==> src/rtl/mips_datapath_param.sv <==
// Parametrised multicycle MIPS datapath: PC/IR/MDR/A/B/ALUOut, register file, ALU,
// and a beat sequencer that assembles each 32-bit instruction from 32/WIDTH memory beats.
module mips_datapath_param #(
  parameter int WIDTH   = 8,
  parameter int REGBITS = 3
) (
  input  logic             clk,
  input  logic             reset,
  input  logic             fetch_start,
  input  logic             mem_valid,
  input  logic [WIDTH-1:0] memdata,
  input  logic             pcen,
  input  logic             iord,
  input  logic             regdst,
  input  logic             memtoreg,
  input  logic             regwrite,
  input  logic             alusrca,
  input  logic [1:0]       alusrcb,
  input  logic [2:0]       alucont,
  input  logic [1:0]       pcsource,
  output logic [5:0]       op,
  output logic [5:0]       funct,
  output logic             zero,
  output logic [WIDTH-1:0] addr,
  output logic [WIDTH-1:0] wdata,
  output logic             fetch_busy,
  output logic             fetch_done
);
  localparam int BEATS = 32 / WIDTH;
  localparam int SH    = $clog2(BEATS);
  localparam int NREGS = 2**REGBITS;

  typedef enum logic {IDLE, FETCH} state_t;

  state_t             state, state_n;
  logic [1:0]         beat, beat_n;
  logic               ir_we, done_n;

  logic [31:0]        ir;
  logic [WIDTH-1:0]   pc, pc_n, mdr, a, b, aluout;
  logic [WIDTH-1:0]   rf [NREGS];
  logic [REGBITS-1:0] rs, rt, rd, wa;
  logic [WIDTH-1:0]   rd1, rd2, wd;
  logic [WIDTH-1:0]   immx, jtarget, srca, srcb, alu_res;

  // Fetch sequencer
  always_ff @(posedge clk or posedge reset) begin
    if (reset) begin
      state      <= IDLE;
      beat       <= 2'd0;
      fetch_done <= 1'b0;
    end else begin
      state      <= state_n;
      beat       <= beat_n;
      fetch_done <= done_n;
    end
  end

  always_comb begin
    state_n = state;
    beat_n  = beat;
    ir_we   = 1'b0;
    done_n  = 1'b0;
    case (state)
      IDLE: begin
        if (fetch_start) begin
          state_n = FETCH;
          beat_n  = 2'd0;
        end
      end
      FETCH: begin
        if (mem_valid) begin
          ir_we = 1'b1;
          if (int'(beat) == BEATS - 1) begin
            state_n = IDLE;
            beat_n  = 2'd0;
            done_n  = 1'b1;
          end else begin
            beat_n = beat + 2'd1;
          end
        end
      end
      default: state_n = IDLE;
    endcase
  end

  assign fetch_busy = (state == FETCH);

  // Beat 0 lands in the least significant slice of IR
  always_ff @(posedge clk or posedge reset) begin
    if (reset)      ir <= '0;
    else if (ir_we) ir[int'(beat)*WIDTH +: WIDTH] <= memdata;
  end

  assign op    = ir[31:26];
  assign funct = ir[5:0];
  assign rs    = ir[21 +: REGBITS];
  assign rt    = ir[16 +: REGBITS];
  assign rd    = ir[11 +: REGBITS];

  if (WIDTH == 32) begin : g_sext
    assign immx = {{(WIDTH-16){ir[15]}}, ir[15:0]};
  end else begin : g_trunc
    assign immx = ir[WIDTH-1:0];
  end

  assign jtarget = WIDTH'({6'b0, ir[25:0]} << SH);

  // Register file: combinational read, entry 0 hard-wired to zero
  assign wa  = regdst ? rd : rt;
  assign wd  = memtoreg ? mdr : aluout;
  assign rd1 = (rs == '0) ? '0 : rf[rs];
  assign rd2 = (rt == '0) ? '0 : rf[rt];

  always_ff @(posedge clk or posedge reset) begin
    if (reset) begin
      for (int i = 0; i < NREGS; i++) rf[i] <= '0;
    end else if (regwrite && wa != '0) begin
      rf[wa] <= wd;
    end
  end

  // ALU
  assign srca = alusrca ? a : pc;

  always_comb begin
    srcb = b;
    case (alusrcb)
      2'b00:   srcb = b;
      2'b01:   srcb = WIDTH'(BEATS);
      2'b10:   srcb = immx;
      default: srcb = immx << SH;
    endcase
  end

  always_comb begin
    alu_res = '0;
    case (alucont)
      3'b010:  alu_res = srca + srcb;
      3'b110:  alu_res = srca - srcb;
      3'b000:  alu_res = srca & srcb;
      3'b001:  alu_res = srca | srcb;
      3'b111:  alu_res = {{(WIDTH-1){1'b0}}, ($signed(srca) < $signed(srcb))};
      default: alu_res = '0;
    endcase
  end

  assign zero = (alu_res == '0);

  // PC: the sequencer owns the address bus during a fetch, so PC is frozen then
  always_comb begin
    pc_n = pc;
    case (pcsource)
      2'b00:   pc_n = alu_res;
      2'b01:   pc_n = aluout;
      2'b10:   pc_n = jtarget;
      default: pc_n = pc;
    endcase
  end

  always_ff @(posedge clk or posedge reset) begin
    if (reset)                    pc <= '0;
    else if (pcen && !fetch_busy) pc <= pc_n;
  end

  always_ff @(posedge clk or posedge reset) begin
    if (reset) begin
      mdr    <= '0;
      a      <= '0;
      b      <= '0;
      aluout <= '0;
    end else begin
      mdr    <= memdata;
      a      <= rd1;
      b      <= rd2;
      aluout <= alu_res;
    end
  end

  assign addr  = fetch_busy ? (pc + WIDTH'(beat)) : (iord ? aluout : pc);
  assign wdata = b;

endmodule

==> config.mk <==
export PLATFORM = ihp-sg13g2
export DESIGN_NAME = mips_datapath_param
export DESIGN_NICKNAME = d
export VERILOG_FILES = /design/src/rtl/mips_datapath_param.sv
export SDC_FILE = /design/constraint.sdc
export NUM_CORES = 1
export LEC_CHECK = 0
export BUFFER_PORTS_ARGS = -buffer_cell sg13g2_buf_2
export CAP_MARGIN = 20
export CORE_UTILIZATION = 44
export CTS_BUF_LIST = sg13g2_buf_16
export CTS_CLUSTER_DIAMETER = 120
export DETAILED_ROUTE_END_ITERATION = 10
export GPL_TIMING_DRIVEN = 0
export PLACE_DENSITY = 0.75
export SYNTH_ARGS = -nofsm -noshare
export SYNTH_HDL_FRONTEND = slang
export SYNTH_SLANG_ARGS = --single-unit
export TNS_END_PERCENT = 50
==> constraint.sdc <==
create_clock -name clk -period 3.43 [get_ports clk]
set_input_delay 0.686 -clock clk [delete_from_list [all_inputs] [get_ports clk]]
set_output_delay 0.686 -clock clk [all_outputs]
set_load 0.005 [all_outputs]
==> ihp-sg13g2_excerpts/config.mk <==
# Excerpt of ihp-sg13g2/config.mk
# The design's config.mk overrides what is set with ?=.
export DONT_USE_CELLS += \
sg13g2_lgcp_1 \
sg13g2_sighold \
sg13g2_slgcp_1 \
sg13g2_dfrbp_2
export IO_PLACER_V ?= Metal2
export IO_PLACER_H ?= Metal3
export MIN_ROUTING_LAYER    ?= Metal2
export MAX_ROUTING_LAYER    ?= Metal5
==> ihp-sg13g2_excerpts/tech.lef <==
# Excerpt of ihp-sg13g2/lef/sg13g2_tech.lef
LAYER Metal1
  TYPE ROUTING ;
  DIRECTION HORIZONTAL ;
  PITCH 0.42 ;
  WIDTH 0.16 ;
END Metal1
LAYER Metal2
  TYPE ROUTING ;
  DIRECTION VERTICAL ;
  PITCH 0.48 ;
  WIDTH 0.20 ;
END Metal2
LAYER Metal3
  TYPE ROUTING ;
  DIRECTION HORIZONTAL ;
  PITCH 0.42 ;
  WIDTH 0.20 ;
END Metal3
LAYER Metal4
  TYPE ROUTING ;
  DIRECTION VERTICAL ;
  PITCH 0.48 ;
  WIDTH 0.20 ;
END Metal4
LAYER Metal5
  TYPE ROUTING ;
  DIRECTION HORIZONTAL ;
  PITCH 0.42 ;
  WIDTH 0.20 ;
END Metal5
# Excerpt of ihp-sg13g2/lef/sg13g2_stdcell.lef
SITE CoreSite
  CLASS CORE ;
  SIZE 0.48 BY 3.78 ;
END CoreSite
==> ihp-sg13g2_excerpts/setRC.tcl <==
# Excerpt of ihp-sg13g2/setRC.tcl
# Resistance in kohm and capacitance in pF, per um of wire. Final timing uses extracted values instead.
set_layer_rc -layer Metal2 -resistance 2.53519E-03 -capacitance 1.69121E-04
set_layer_rc -layer Metal3 -resistance 1.54329E-03 -capacitance 1.82832E-04
set_layer_rc -layer Metal4 -resistance 6.31424E-04 -capacitance 1.66454E-04
set_layer_rc -layer Metal5 -resistance 6.84051E-04 -capacitance 8.57431E-05
set_wire_rc -signal -resistance 2.07259E-03 -capacitance 1.73072E-04
set_wire_rc -clock -resistance 2.48603E-03 -capacitance 1.44812E-04
==> ihp-sg13g2_excerpts/cells.lib <==
/* Excerpt of the cell library that the flow read, with its values unchanged. Cells: for some kinds
   of gate, the type with the most instances after synthesis of run 1. It also covers part of the
   worst setup path after synthesis of run 1. Some of that path's arcs have their delay table, in
   full. Where several tables fit an arc's edges, the slowest sets its delay; tables that set no
   delay on this path are left out. Everything else is left out. */
/* ihp-sg13g2/lib/sg13g2_stdcell_typ_1p20V_25C.lib */
library (sg13g2_stdcell_typ_1p20V_25C) {
  delay_model : table_lookup;
  capacitive_load_unit (1,pf);
  leakage_power_unit : "1pW";
  time_unit : "1ns";
  voltage_unit : "1V";
  input_threshold_pct_fall : 50;
  input_threshold_pct_rise : 50;
  nom_temperature : 25;
  nom_voltage : 1.2;
  output_threshold_pct_fall : 50;
  output_threshold_pct_rise : 50;
  slew_lower_threshold_pct_fall : 20;
  slew_lower_threshold_pct_rise : 20;
  slew_upper_threshold_pct_fall : 80;
  slew_upper_threshold_pct_rise : 80;
  operating_conditions (sg13g2_stdcell_typ_1p20V_25C) {
    process : 1;
    temperature : 25;
    voltage : 1.2;
  }
  lu_table_template (TIMING_DELAY_7x7ds1) {
    variable_1 : input_net_transition;
    variable_2 : total_output_net_capacitance;
  }
  cell (sg13g2_buf_1) {
    area : 7.2576;
    cell_leakage_power : 110.317;
    pin (X) {
      direction : "output";
      function : "A";
      max_capacitance : 0.3;
    }
    pin (A) {
      direction : "input";
      capacitance : 0.00226339;
    }
  }
  cell (sg13g2_buf_8) {
    area : 23.5872;
    pin (X) {
      direction : "output";
      function : "A";
      max_capacitance : 2.4;
      timing () {
        related_pin : "A";
        timing_sense : positive_unate;
        timing_type : combinational;
        cell_rise (TIMING_DELAY_7x7ds1) {
          index_1 ("0.0186, 0.0966, 0.174, 0.3294, 0.6408, 1.263, 2.5074");
          index_2 ("0.001, 0.1872, 0.312, 0.5184, 0.864, 1.44, 2.4");
          values ( \
            "0.0558704, 0.128711, 0.172578, 0.244419, 0.365035, 0.565099, 0.898737", \
            "0.0936785, 0.167695, 0.211413, 0.283443, 0.403843, 0.604508, 0.938082", \
            "0.118276, 0.194256, 0.23788, 0.309986, 0.430223, 0.630608, 0.964049", \
            "0.153844, 0.234287, 0.277558, 0.348997, 0.468887, 0.668695, 1.00243", \
            "0.202884, 0.292883, 0.335451, 0.406911, 0.526009, 0.725633, 1.05896", \
            "0.269509, 0.377137, 0.419155, 0.489546, 0.608051, 0.806617, 1.13888", \
            "0.359444, 0.487487, 0.536873, 0.606497, 0.725066, 0.923544, 1.25452" \
          );
        }
      }
    }
    pin (A) {
      direction : "input";
      capacitance : 0.00856578;
    }
  }
  cell (sg13g2_dfrbpq_1) {
    area : 48.9888;
    cell_leakage_power : 510.516;
    pin (Q) {
      direction : "output";
      function : "IQ";
      max_capacitance : 0.3;
    }
    pin (CLK) {
      direction : "input";
      capacitance : 0.00276968;
    }
    pin (D) {
      direction : "input";
      capacitance : 0.00141962;
    }
    pin (RESET_B) {
      direction : "input";
      capacitance : 0.00508666;
    }
    ff (IQ,IQN) {
      clear : "RESET_B'";
      clocked_on : "CLK";
      next_state : "D";
    }
  }
  cell (sg13g2_mux2_1) {
    area : 18.144;
    cell_leakage_power : 246.339;
    pin (X) {
      direction : "output";
      function : "(!S*A0)+(S*A1)";
      max_capacitance : 0.3;
    }
    pin (A0) {
      direction : "input";
      capacitance : 0.00278055;
    }
    pin (A1) {
      direction : "input";
      capacitance : 0.00288461;
    }
    pin (S) {
      direction : "input";
      capacitance : 0.00505031;
    }
  }
  cell (sg13g2_nand2_1) {
    area : 7.2576;
    cell_leakage_power : 81.2456;
    pin (Y) {
      direction : "output";
      function : "!(A*B)";
      max_capacitance : 0.3;
    }
    pin (A) {
      direction : "input";
      capacitance : 0.00288593;
    }
    pin (B) {
      direction : "input";
      capacitance : 0.00297812;
    }
  }
  cell (sg13g2_o21ai_1) {
    area : 9.072;
    cell_leakage_power : 126.64;
    pin (Y) {
      direction : "output";
      function : "!((A1+A2)*B1)";
      max_capacitance : 0.3;
      timing () {
        related_pin : "B1";
        timing_sense : negative_unate;
        timing_type : combinational;
        when : "(!A1 * A2)";
        cell_fall (TIMING_DELAY_7x7ds1) {
          index_1 ("0.0186, 0.0966, 0.174, 0.3294, 0.6408, 1.263, 2.5074");
          index_2 ("0.001, 0.0234, 0.039, 0.0648, 0.108, 0.18, 0.3");
          values ( \
            "0.0305325, 0.125421, 0.189685, 0.295857, 0.473533, 0.769475, 1.2627", \
            "0.0513187, 0.164905, 0.230136, 0.336448, 0.514298, 0.81075, 1.30396", \
            "0.0623565, 0.198658, 0.268314, 0.376429, 0.554242, 0.850408, 1.34397", \
            "0.0764785, 0.250706, 0.332275, 0.450627, 0.633447, 0.929889, 1.42266", \
            "0.0946925, 0.325776, 0.429484, 0.57201, 0.778373, 1.08925, 1.58432", \
            "0.116567, 0.429012, 0.565673, 0.750947, 1.00547, 1.36629, 1.89842", \
            "0.139551, 0.558188, 0.747135, 0.995308, 1.33004, 1.78661, 2.42144" \
          );
        }
      }
    }
    pin (A1) {
      direction : "input";
      capacitance : 0.00337155;
    }
    pin (A2) {
      direction : "input";
      capacitance : 0.0033406;
    }
    pin (B1) {
      direction : "input";
      capacitance : 0.00320963;
    }
  }
}
## Word level (Yosys, flattened, before mapping)

Cells that the tools add are included.

- Output and inout bits: 31
- Word-level logic and storage cells: 93
- Flip-flop bits (word level): 140
- Memories kept: 0
- Memory bits (read-only): 0
- Bits of input ports: 25
- RAM bits: 0
- Latch bits: 0

- Bitwise gates (word level): 6
- Reduce and logical (&&, ||, !) cells: 14
- Add/sub/neg operators: 5
- Equality and inequality tests: 11
- Divide/modulo/power cells: 0
- Shift-type cells: 2
- $mul: 0
- Multiplexer cells: 33
- Order comparisons: 5

Operator list:

| operator | number |
|---|---|
| 8-bit 2-to-1 mux | 11 |
| 64-bit bitwise mux | 1 |
| 8-bit binary-select mux with 3-bit select | 2 |
| 8-bit case mux with 3 select lines | 2 |
| 8-bit case mux with 5 select lines | 1 |
| 5-bit negation with 33-bit output | 1 |
| 8-bit by 33-bit variable shift with 32-bit output (first input constant) | 1 |
| 8-bit by 33-bit indexed part select with 32-bit output | 1 |
| 32-bit bitwise mux | 1 |
| 8-bit demux with 3-bit select | 1 |
| 4-bit greater-or-equal comparator (second input constant) | 3 |
| 3-bit NOT with 4-bit output | 3 |
| 3-bit zero test | 3 |
| 8-bit by 2-bit adder with 8-bit output | 1 |
| 8-bit adder | 1 |
| 8-bit AND | 1 |
| 8-bit zero test | 1 |
| 8-bit less-than comparator | 1 |
| 1-bit 2-to-1 mux | 8 |
| 8-bit OR | 1 |
| 8-bit subtractor | 1 |
| 2-bit by 1-bit equality test with 1-bit output (second input constant) | 3 |
| 3-bit equality test (second input constant) | 2 |
| 2-bit 2-to-1 mux | 3 |
| 15 further kinds | 22 |

## Logic depth before layout (Yosys ltp)

Gate-level depths: netlist of run 1.

- Word-level depth: 7
- Mapped depth: 13
- Mapped depth without buffers: 10

## Worst setup path after synthesis of run 1

OpenSTA, ideal clock, no wires.

- Path kind: input to output
- Start: input port alusrcb[1]
- End: output port zero
- Cell stages on the path: 11
- Path buffers: 1
- Setup slack: 599 ps
- Data arrival time: 2145 ps
- Required time: 2744 ps
- Cell sequence: mux2_2 > o21ai_1 > buf_8 > o21ai_1 > o21ai_1 > a22oi_1 > o21ai_1 > or3_1 > nand4_1 > or4_1 > nor4_2

- Cells in the longest elaborated chain, start to end: 5
- Elaborated cells between the ends (all ways): 11
- Those cells by class: add/sub: 2; order compare: 1; eq/ne: 2; mux: 2; bitwise: 2; reduce/logical: 2

Ends and longest elaborated chain:

| item | RTL line | RTL |
|---|---|---|
| from (decl) | 18 | `input logic [1:0] alusrcb,` |
| 2-bit equality test (tied with other cells) | 128 | `case (alusrcb)` |
| 8-bit case mux with 3 select lines * | 128 |  |
| 8-bit subtractor (tied with other cells) | 140 | `3'b110: alu_res = srca - srcb;` |
| 8-bit case mux with 5 select lines * | 138 | `case (alucont)` |
| named net alu_res[5] | 44 | `logic [WIDTH-1:0] immx, jtarget, srca, srcb, alu_res;` |
| 8-bit zero test * | 148 | `assign zero = (alu_res == '0);` |
| to (decl) | 23 | `output logic zero,` |

The timed path passes the listed nets; every way through them passes the cells marked *.

## Final worst setup path of run 1

Same ends and word-level chain as after synthesis.

## The excerpt's cells in the synthesized netlist of run 1

Instances and area:

| library cell | number | area of all instances (um^2) |
|---|---|---|
| dfrbpq_1 | 123 | 6025.6 |
| mux2_1 | 114 | 2068.4 |
| o21ai_1 | 67 | 607.8 |
| buf_1 | 65 | 471.7 |
| nand2_1 | 59 | 428.2 |
| buf_8 | 5 | 117.9 |
| other types (27) | 290 | 3288.2 |
| all cells | 723 | 13008.0 |

## Cell delays on the worst setup path before layout of run 1

OpenSTA, ideal clock, no wires.

- Path kind: input to output
- Arrival at the input port: 0.6860 ns

Arcs:

| library cell | pins | edges | input transition (ns) | fanout | load (pF) | arc delay (ns) |
|---|---|---|---|---|---|---|
| mux2_2 | S->X | rise->fall | 0.0000 | 3 | 0.0078 | 0.1637 |
| o21ai_1 | A2->Y | fall->rise | 0.0442 | 1 | 0.0087 | 0.1232 |
| buf_8 | A->X | rise->rise | 0.1238 | 10 | 0.0358 | 0.1163 |
| o21ai_1 | B1->Y | rise->fall | 0.0358 | 2 | 0.0066 | 0.0597 |
| o21ai_1 | A1->Y | fall->rise | 0.0586 | 3 | 0.0090 | 0.1385 |
| a22oi_1 | A1->Y | rise->fall | 0.1287 | 3 | 0.0115 | 0.1375 |
| o21ai_1 | A1->Y | fall->rise | 0.1066 | 3 | 0.0086 | 0.1528 |
| or3_1 | A->X | rise->rise | 0.1256 | 1 | 0.0031 | 0.1224 |
| nand4_1 | D->Y | rise->fall | 0.0285 | 3 | 0.0070 | 0.1340 |
| or4_1 | C->X | fall->fall | 0.1189 | 1 | 0.0054 | 0.2150 |
| nor4_2 | D->Y | fall->rise | 0.0501 | 1 | 0.0050 | 0.0964 |

- Data arrival time: 2.1452 ns
- Required time: 2.7440 ns
- Setup slack: 0.5988 ns

==> metrics.md, run 1 <==
| Metric | Value |
|---|---|
| Status | `complete, but fails checks` |
| Failing checks | `fanout limit` |
| Crit start category | `primary input` |
| Num CTS Buffers | `between 40 and 50` |
| Placer Congestion | `0.457` |
| Hold Path End | `ir[28]` |
| R2R setup slack | `just over 400 ps` |
| Net Sw Power | `2.19 mW` |
| Int Pwr | `approximately 6.1 mW` |
| Vias post-DR | `~6,500` |
| Worst EP arrival | `2660 ps` |
| TritonCTS Sinks | `123` |
| Layout cell share with drive strength beyond 1 | `0.141` |
| Comb pwr share | `0.291` |
| Largest net degree at the start of global routing | `17` |
| Mean Syn Cell Area | `between 15 and 20 sq um` |
| Top cells by area, synth | `dfrbpq_1 (46%), mux2_1 (16%), mux4_1 (4.7%), o21ai_1 (4.7%), buf_1 (3.6%)` |
| Antenna Nets Post-Route | `0` |
| Final core utilization | `0.564` |
| First-pass GRT wire length | `approximately 46 mm` |
| Seq cells post-synth | `~120` |
| # diodes | `0` |
| N_taps | `0` |
| Lkg Pwr | `around 940 nW` |
| Pins over their fanout limit | `1` |
| Cell variety after synth | `33` |
| Core Box Area | `slightly below 30,000 sq um` |
| Count of final setup violators | `0` |
| Inst Count DP | `819` |
| Initial core utilization | `0.446` |
| Global Route Usage Sum | `0.0941` |
| CP Class | `in -> out` |
| Post-route total power | `roughly 8.3 mW` |
| Initial antenna violation count | `0` |
| Drt pass-1 iters | `5` |
| Setup crit end kind | `output port` |
| DP HPWL | `approximately 21 mm` |
| Sw Share | `0.265` |
| DRC viols | `0` |
| I/O Pins | `56` |
| WHS Path Cells | `1` |
| Commonest cells post-synth | `dfrbpq_1 (123), mux2_1 (114), o21ai_1 (67), buf_1 (65), nand2_1 (59)` |
| Min-delay src | `ir[28]` |
| Finished Layout Cells | `between 900 and 1,000` |
| Relative slew slack | `0.726` |
| Die span in y | `a little over 200 um` |
| Pwr dens | `just over 500 nW/um^2` |
| Fin crit period | `3340 ps` |
| Flop pwr share | `0.375` |
| Worst Path Required | `2740 ps` |
| Reg-to-Reg Start | `ir[2]` |
| Root Driver | `buf_16` |
| Maxcap violations | `0` |
| Cell Rows | `45` |
| Clk_skew | `~5 ps` |
| Die area | `roughly 43,000 sq um` |
| Number of global-route vias before repair | `about 6,400` |
| Final WL | `30.4 mm` |
| Port bufs | `roughly 50` |
| Netlist Area Pre-Place | `roughly 13,000 sq um` |
| Fin. max-slew vios | `0` |
| Metal3 WL post-DR | `12.2 mm` |
| Area Overhead vs Synth | `26.4%` |
| Worst-Skew Late Latency | `280 ps` |
| Routed length on Metal2 | `approximately 16 mm` |
| Nets | `932` |
| CP Max Fanout | `8` |
| Syn. warnings | `1` |
| WL per Instance | `roughly 33 um` |
| Chip Width | `roughly 210 um` |
| Cell with the most instances after synthesis | `dfrbpq_1` |
| Clock H-tree levels | `5` |
| Sequential fraction of the synthesis area | `0.463` |
| Cell depth of the worst flop-to-flop path | `28` |
| DR top layer | `Metal5` |
| Clock buffer depth | `3` |
| TritonCTS clock tree | `built` |
| Main flop type after synthesis | `dfrbpq_1` |
| Worst vdd ir | `9850 uV` |
| Clock group share of total power | `0.334` |
| Hold Crit Class | `reg -> reg` |
| Fmax | `between 200 and 300 MHz` |
| Worst reg2reg endpoint | `pc[5]` |
| Starting DRT DRC Count | `437` |
| Final period utilization | `0.974` |
| Worst slew pin tran | `687 ps` |
| Routed wl Metal4 | `between 2 and 2.5 mm` |
| Post-Syn Nets | `approximately 750` |
| Top cell type's share of synthesized area | `0.463` |
| Area leader, netlist | `dfrbpq_1` |
| Final hold vios | `0` |
| Gate Count Post-Synth | `between 700 and 800` |
| GR Overflow Total | `0` |
| Clock Pin Slew Worst Setup and Hold Paths | `about 20 ps` |
| Vias/cell | `7.11` |
==> layout make-up <==
cell class	instances	area, sq um
timing repair buffer	134	1160
clock inverter	5	27.2
buffer	77	670
sequential	123	6030
clock buffer	49	2220
multi-input combinational	497	6190
fill	1452	12700
inverter	25	142
==> worst max-delay path, cell delays in order <==
cell and delay, ps:
buf_8 60, mux2_2 190, o21ai_1 140, buf_8 110, buf_4 110, o21ai_1 80, o21ai_1 150, buf_1 120
a21o_1 110, a21oi_1 60, or4_1 270, or2_1 130, or4_1 210, nor4_2 120, buf_2 110
==> logic make-up after synthesis <==
kind of cell | Yosys count | share of synthesized area
buf+inv | 103 | 0.0618
mux | 131 | 0.207
simple gates | 196 | 0.132
flops | 123 | 0.463
compound gates | 159 | 0.123
xor+xnor | 11 | 0.0123
==> state kept, by name, indices dropped and copies added (netlist names) <==
name,flops
pc,8
ir,23
rf,56
mdr,8
fetch_done,1
a,8
fetch_busy,1
beat,2
aluout,8
wdata,8
==> metal layers <==
metal | GRT usage | vias to the layer above
Metal5 | 0 | -
Metal4 | 0.00687 | 3
Metal3 | 0.136 | 303
Metal2 | 0.247 | 3119
Metal1 | - | 3046
==> worst max-delay path by stage <==
stage / startpoint / endpoint / slack [ps] / cells past startpoint
final: alusrcb[1] / zero / 90 / 15
after global routing: alusrcb[1] / zero / -50 / 15
after CTS: alusrca / zero / 4 / 14
after detailed placement: alusrcb[1] / zero / -260 / 16
after global placement: reset / wdata[2] / -360 / 2
after floorplan: reset / a[0] / 430 / 1
==> per-stage QoR <==
stage	setup WS (ps)	cell area (sq um)	hold WS (ps)	setup TNS (ps)
3_3_place_gp	-359	13500	306	-41100
6_report	87.7	16400	314	0
2_1_floorplan	431	13000	281	0
4_1_cts	4.41	16200	317	0
3_5_place_dp	-261	13800	309	-261
5_1_grt	-54.5	16400	317	-101
==> power groups by stage <==
stage	sequential (mW)	clock (mW)	combinational (mW)
after floorplan	2.98	0	1.66
after global placement	3.10	0	2.15
after detailed placement	3.10	0	2.23
after CTS	3.11	2.77	2.33
after global routing	3.15	2.84	2.60
final	3.11	2.77	2.41
==> placed cells by master, fill, tap and decap left out, types with 16 or more instances in the layout <==
master / n
buf_1: 143
buf_2: 56
mux4_1: 16
mux2_1: 112
nor2_1: 34
dfrbpq_1: 123
nand2_1: 59
a21oi_1: 35
inv_1: 29
nand2b_1: 19
a22oi_1: 34
o21ai_1: 67
buf_16: 50
==> repair_timing <==
action	CTS	global route
setup buffers	21	19
resized for setup	4	20
pin swaps	6	22
hold buffers	0	0
setup endpoints to repair	1	3
Note: power is estimated with default switching activity, not from simulation.
==> run 2, diff against run 1 <==
--- a/config.mk
+++ b/config.mk
@@ -12,6 +12,7 @@
 export CTS_CLUSTER_DIAMETER = 120
 export DETAILED_ROUTE_END_ITERATION = 10
 export GPL_TIMING_DRIVEN = 0
+export MAX_ROUTING_LAYER = Metal4
 export PLACE_DENSITY = 0.75
 export SYNTH_ARGS = -nofsm -noshare
 export SYNTH_HDL_FRONTEND = slang
==> constraint.sdc (replaced) <==
create_clock -name clk -period 3.43 [get_ports clk]
set_input_delay 0.343 -clock clk [delete_from_list [all_inputs] [get_ports clk]]
set_output_delay 0.343 -clock clk [all_outputs]
set_load 0.005 [all_outputs]
==> run 2 against run 1 <==
Compared with the run above: critical endpoint unchanged; the run still ends with fanout limit unresolved; sequential power is essentially flat; largest power group unchanged; highest routed layer is now Metal4; utilization shrank 1.4 points; first-iteration DRC count rose by 12%; register-to-register slack improved by 770 ps; cell area decreased by 2.4%.
==> metrics.md, run 2 (synthesis gave the netlist of run 1 again) <==
| Metric | Value |
|---|---|
| Status | `complete, but fails checks (unchanged)` |
| Failing checks | `fanout limit (unchanged)` |
| TritonCTS Sinks | `123 (unchanged)` |
| Pwr dens | `510 nW/um^2 (was 504 nW/um^2)` |
| WL per Instance | `34.3 um (was 33.4 um)` |
| Num CTS Buffers | `49 (unchanged)` |
| Hold Crit Class | `in -> reg (was reg -> reg)` |
| Max FFs per register | `56 (unchanged)` |
| Worst EP arrival | `2700 ps (was 2660 ps)` |
| Die area | `42,800 sq um (unchanged)` |
| Starting DRT DRC Count | `488 (was 437)` |
| Pins over their fanout limit | `1 (unchanged)` |
| RSZ-0062 raised after global routing | `false` |
| Antenna Nets Post-Route | `0 (unchanged)` |
| Reg-to-Reg Start | `ir[2] (unchanged)` |
| Cell depth of the worst flop-to-flop path | `12 (was 28)` |
| Initial core utilization | `0.446 (unchanged)` |
| Slowest CP cell | `or4_1 (unchanged)` |
| DP HPWL | `20.8 mm (unchanged)` |
| Biggest regs | `rf x56, ir x23 (unchanged)` |
| First-pass GRT wire length | `45.0 mm (was 45.5 mm)` |
| Global Route Usage Sum | `0.129 (was 0.0941)` |
| Most flop-heavy register | `rf (unchanged)` |
| Cell Rows | `45 (unchanged)` |
| Setup crit end | `zero (unchanged)` |
| Placer Congestion | `0.562 (was 0.457)` |
| CP Max Fanout | `8 (unchanged)` |
| Setup crit end kind | `output port (unchanged)` |
| Final hold vios | `0 (unchanged)` |
| Area Overhead vs Synth | `23.3% (was 26.4%)` |
| Layout cell share with drive strength beyond 1 | `0.134 (was 0.141)` |
| Top cell by count, worst path | `o21ai_1 (unchanged)` |
| Worst Path Required | `3090 ps (was 2740 ps)` |
| DRC viols | `0 (unchanged)` |
| Most frequent cells in the layout | `dfrbpq_1 (123), mux2_1 (114), buf_1 (112) (was buf_1 (143), dfrbpq_1 (123), mux2_1 (112))` |
| Clk_skew | `4.66 ps (was 5.10 ps)` |
| Core Box Area | `29,100 sq um (unchanged)` |
| Setup TNS | `0 ps (unchanged)` |
| CP Class | `in -> out (unchanged)` |
| Die span in y | `207 um (unchanged)` |
| Vias/cell | `7.19 (was 7.11)` |
| CTS resizes | `0 (was 4)` |
| Fmax | `328 MHz (was 299 MHz)` |
| Crit-path cells | `buf_2 > buf_8 > buf_1 > nand3b_1 > o21ai_1 > buf_8 > buf_1 > o21ai_1 > o21ai_1 > a22oi_1 > o21ai_1 > or3_1 > nand4_1 > or4_1 > nor4_2 > buf_2 (was buf_8 > mux2_2 > o21ai_1 > buf_8 > buf_4 > o21ai_1 > o21ai_1 > buf_1 > a21o_1 > a21oi_1 > or4_1 > or2_1 > or4_1 > nor4_2 > buf_2)` |
| Worst slew pin tran | `701 ps (was 687 ps)` |
| Nets | `895 (was 932)` |
| Fin crit period | `3050 ps (was 3340 ps)` |
| Maxcap violations | `0 (unchanged)` |
| Worst setup margin | `383 ps (was 87.7 ps)` |
| I/O Pins | `56 (unchanged)` |
| Worst-Skew Late Latency | `280 ps (about the same)` |
| Worst reg2reg endpoint | `pc[5] (unchanged)` |
| Largest net degree at the start of global routing | `17 (unchanged)` |
| N_taps | `0 (unchanged)` |
| Commonest non-fill, non-tap cell in the layout | `dfrbpq_1 (was buf_1)` |
| Fill cells | `1,475 (was 1,452)` |
| Final WL | `29.9 mm (was 30.4 mm)` |
| Worst setup path startpoint | `alusrcb[1] (unchanged)` |
| Multi-input gate area in the final layout | `6180 sq um (was 6190 sq um)` |
| FF+latch area | `6030 sq um (unchanged)` |
| Number of global-route vias before repair | `6,312 (was 6,373)` |
| Drt pass-1 iters | `4 (was 5)` |
| Clock Pin Slew Worst Setup and Hold Paths | `20 ps (about the same)` |
| Root Driver | `buf_16 (unchanged)` |
| GR Overflow Total | `0 (unchanged)` |
| Clock buffer depth | `3 (unchanged)` |
| Final period utilization | `0.888 (was 0.974)` |
| Chip Width | `207 um (unchanged)` |
| R2R setup slack | `1180 ps (was 410 ps)` |
| Relative slew slack | `0.720 (was 0.726)` |
| Initial antenna violation count | `0 (unchanged)` |
| Port bufs | `49 (unchanged)` |
| # diodes | `0 (unchanged)` |
| Fin. max-slew vios | `0 (unchanged)` |
| Clock H-tree levels | `5 (unchanged)` |
| Crit start category | `primary input (unchanged)` |
| Vias post-DR | `6,281 (was 6,471)` |
| Lkg Pwr | `964 nW (was 945 nW)` |
| TritonCTS clock tree | `built (unchanged)` |
| Worst path max stage delay | `260 ps (was 270 ps)` |
| CTS hold repair buffers | `0 (unchanged)` |
| Count of final setup violators | `0 (unchanged)` |
| Setup bufs post-CTS | `0 (was 21)` |
| Worst vdd ir | `9830 uV (was 9850 uV)` |
| Place WS | `425 ps (was -261 ps)` |
-- run 2: cell count changes in the layout (fill, tap and decap cells not counted), moves of 2 or more --
| cell | delta |
|---|---|
| buf_1 | -31 |
| mux2_1 | +2 |
| buf_4 | -2 |
| mux2_2 | -2 |
| buf_8 | -4 |
-- run 2: worst max-delay path, delay by kind of cell --
| family | cells | cell delay, ps |
|---|---|---|
| compound gates | 5 | 730 |
| simple gates | 5 | 900 |
| buf+inv | 6 | 740 |
-- run 2: layout make-up --
class                   instances  area share
multi-input cells             497       0.385
flip-flops and latches        123       0.376
clock buffers                  49       0.139
repair buffers                 96      0.0490
plain buffers                  78      0.0413
inverters                      25     0.00882
clock inverters                 5     0.00170
-- run 2: how the worst min path moves through the flow --
stage,start,endpoint,slack [ps],cells past startpoint
detailed placement,ir[28],ir[28],310,1
global route,memdata[0],mdr[0],140,1
global placement,ir[26],ir[26],310,1
floorplan,pc[0],pc[0],280,2
finish,memdata[1],mdr[1],170,1
CTS,memdata[1],mdr[1],150,1
-- run 2: where the power goes --
| part | total (mW) | switching [mW] | internal, mW |
|---|---|---|---|
| sequential | 3.11 | 0.324 | 2.78 |
| clock | 2.77 | 0.697 | 2.07 |
| combinational | 2.31 | 1.14 | 1.18 |
| total | 8.19 | 2.16 | 6.03 |
-- run 2: stage by stage --
stage	hold slack (ps)	instances	power [mW]	util	area, sq um
floorplan	281	723	4.64	-	13000
global placement	306	772	5.25	0.462	13500
detailed placement	309	819	5.33	0.473	13800
CTS	150	873	8.16	0.550	16000
global route	144	873	8.49	0.550	16000
finish	173	873	8.19	0.550	16000
-- run 2: metal layers --
metal   wire length, um  vias to the layer above  global-route usage  part of all wire
Metal3            12100                      260               0.135              0.40
Metal2            15900                     3050               0.240              0.53
Metal5                0                        -                   -                 0
Metal4             1880                        0             0.00916             0.063
Metal1                -                     2971                   -                 -
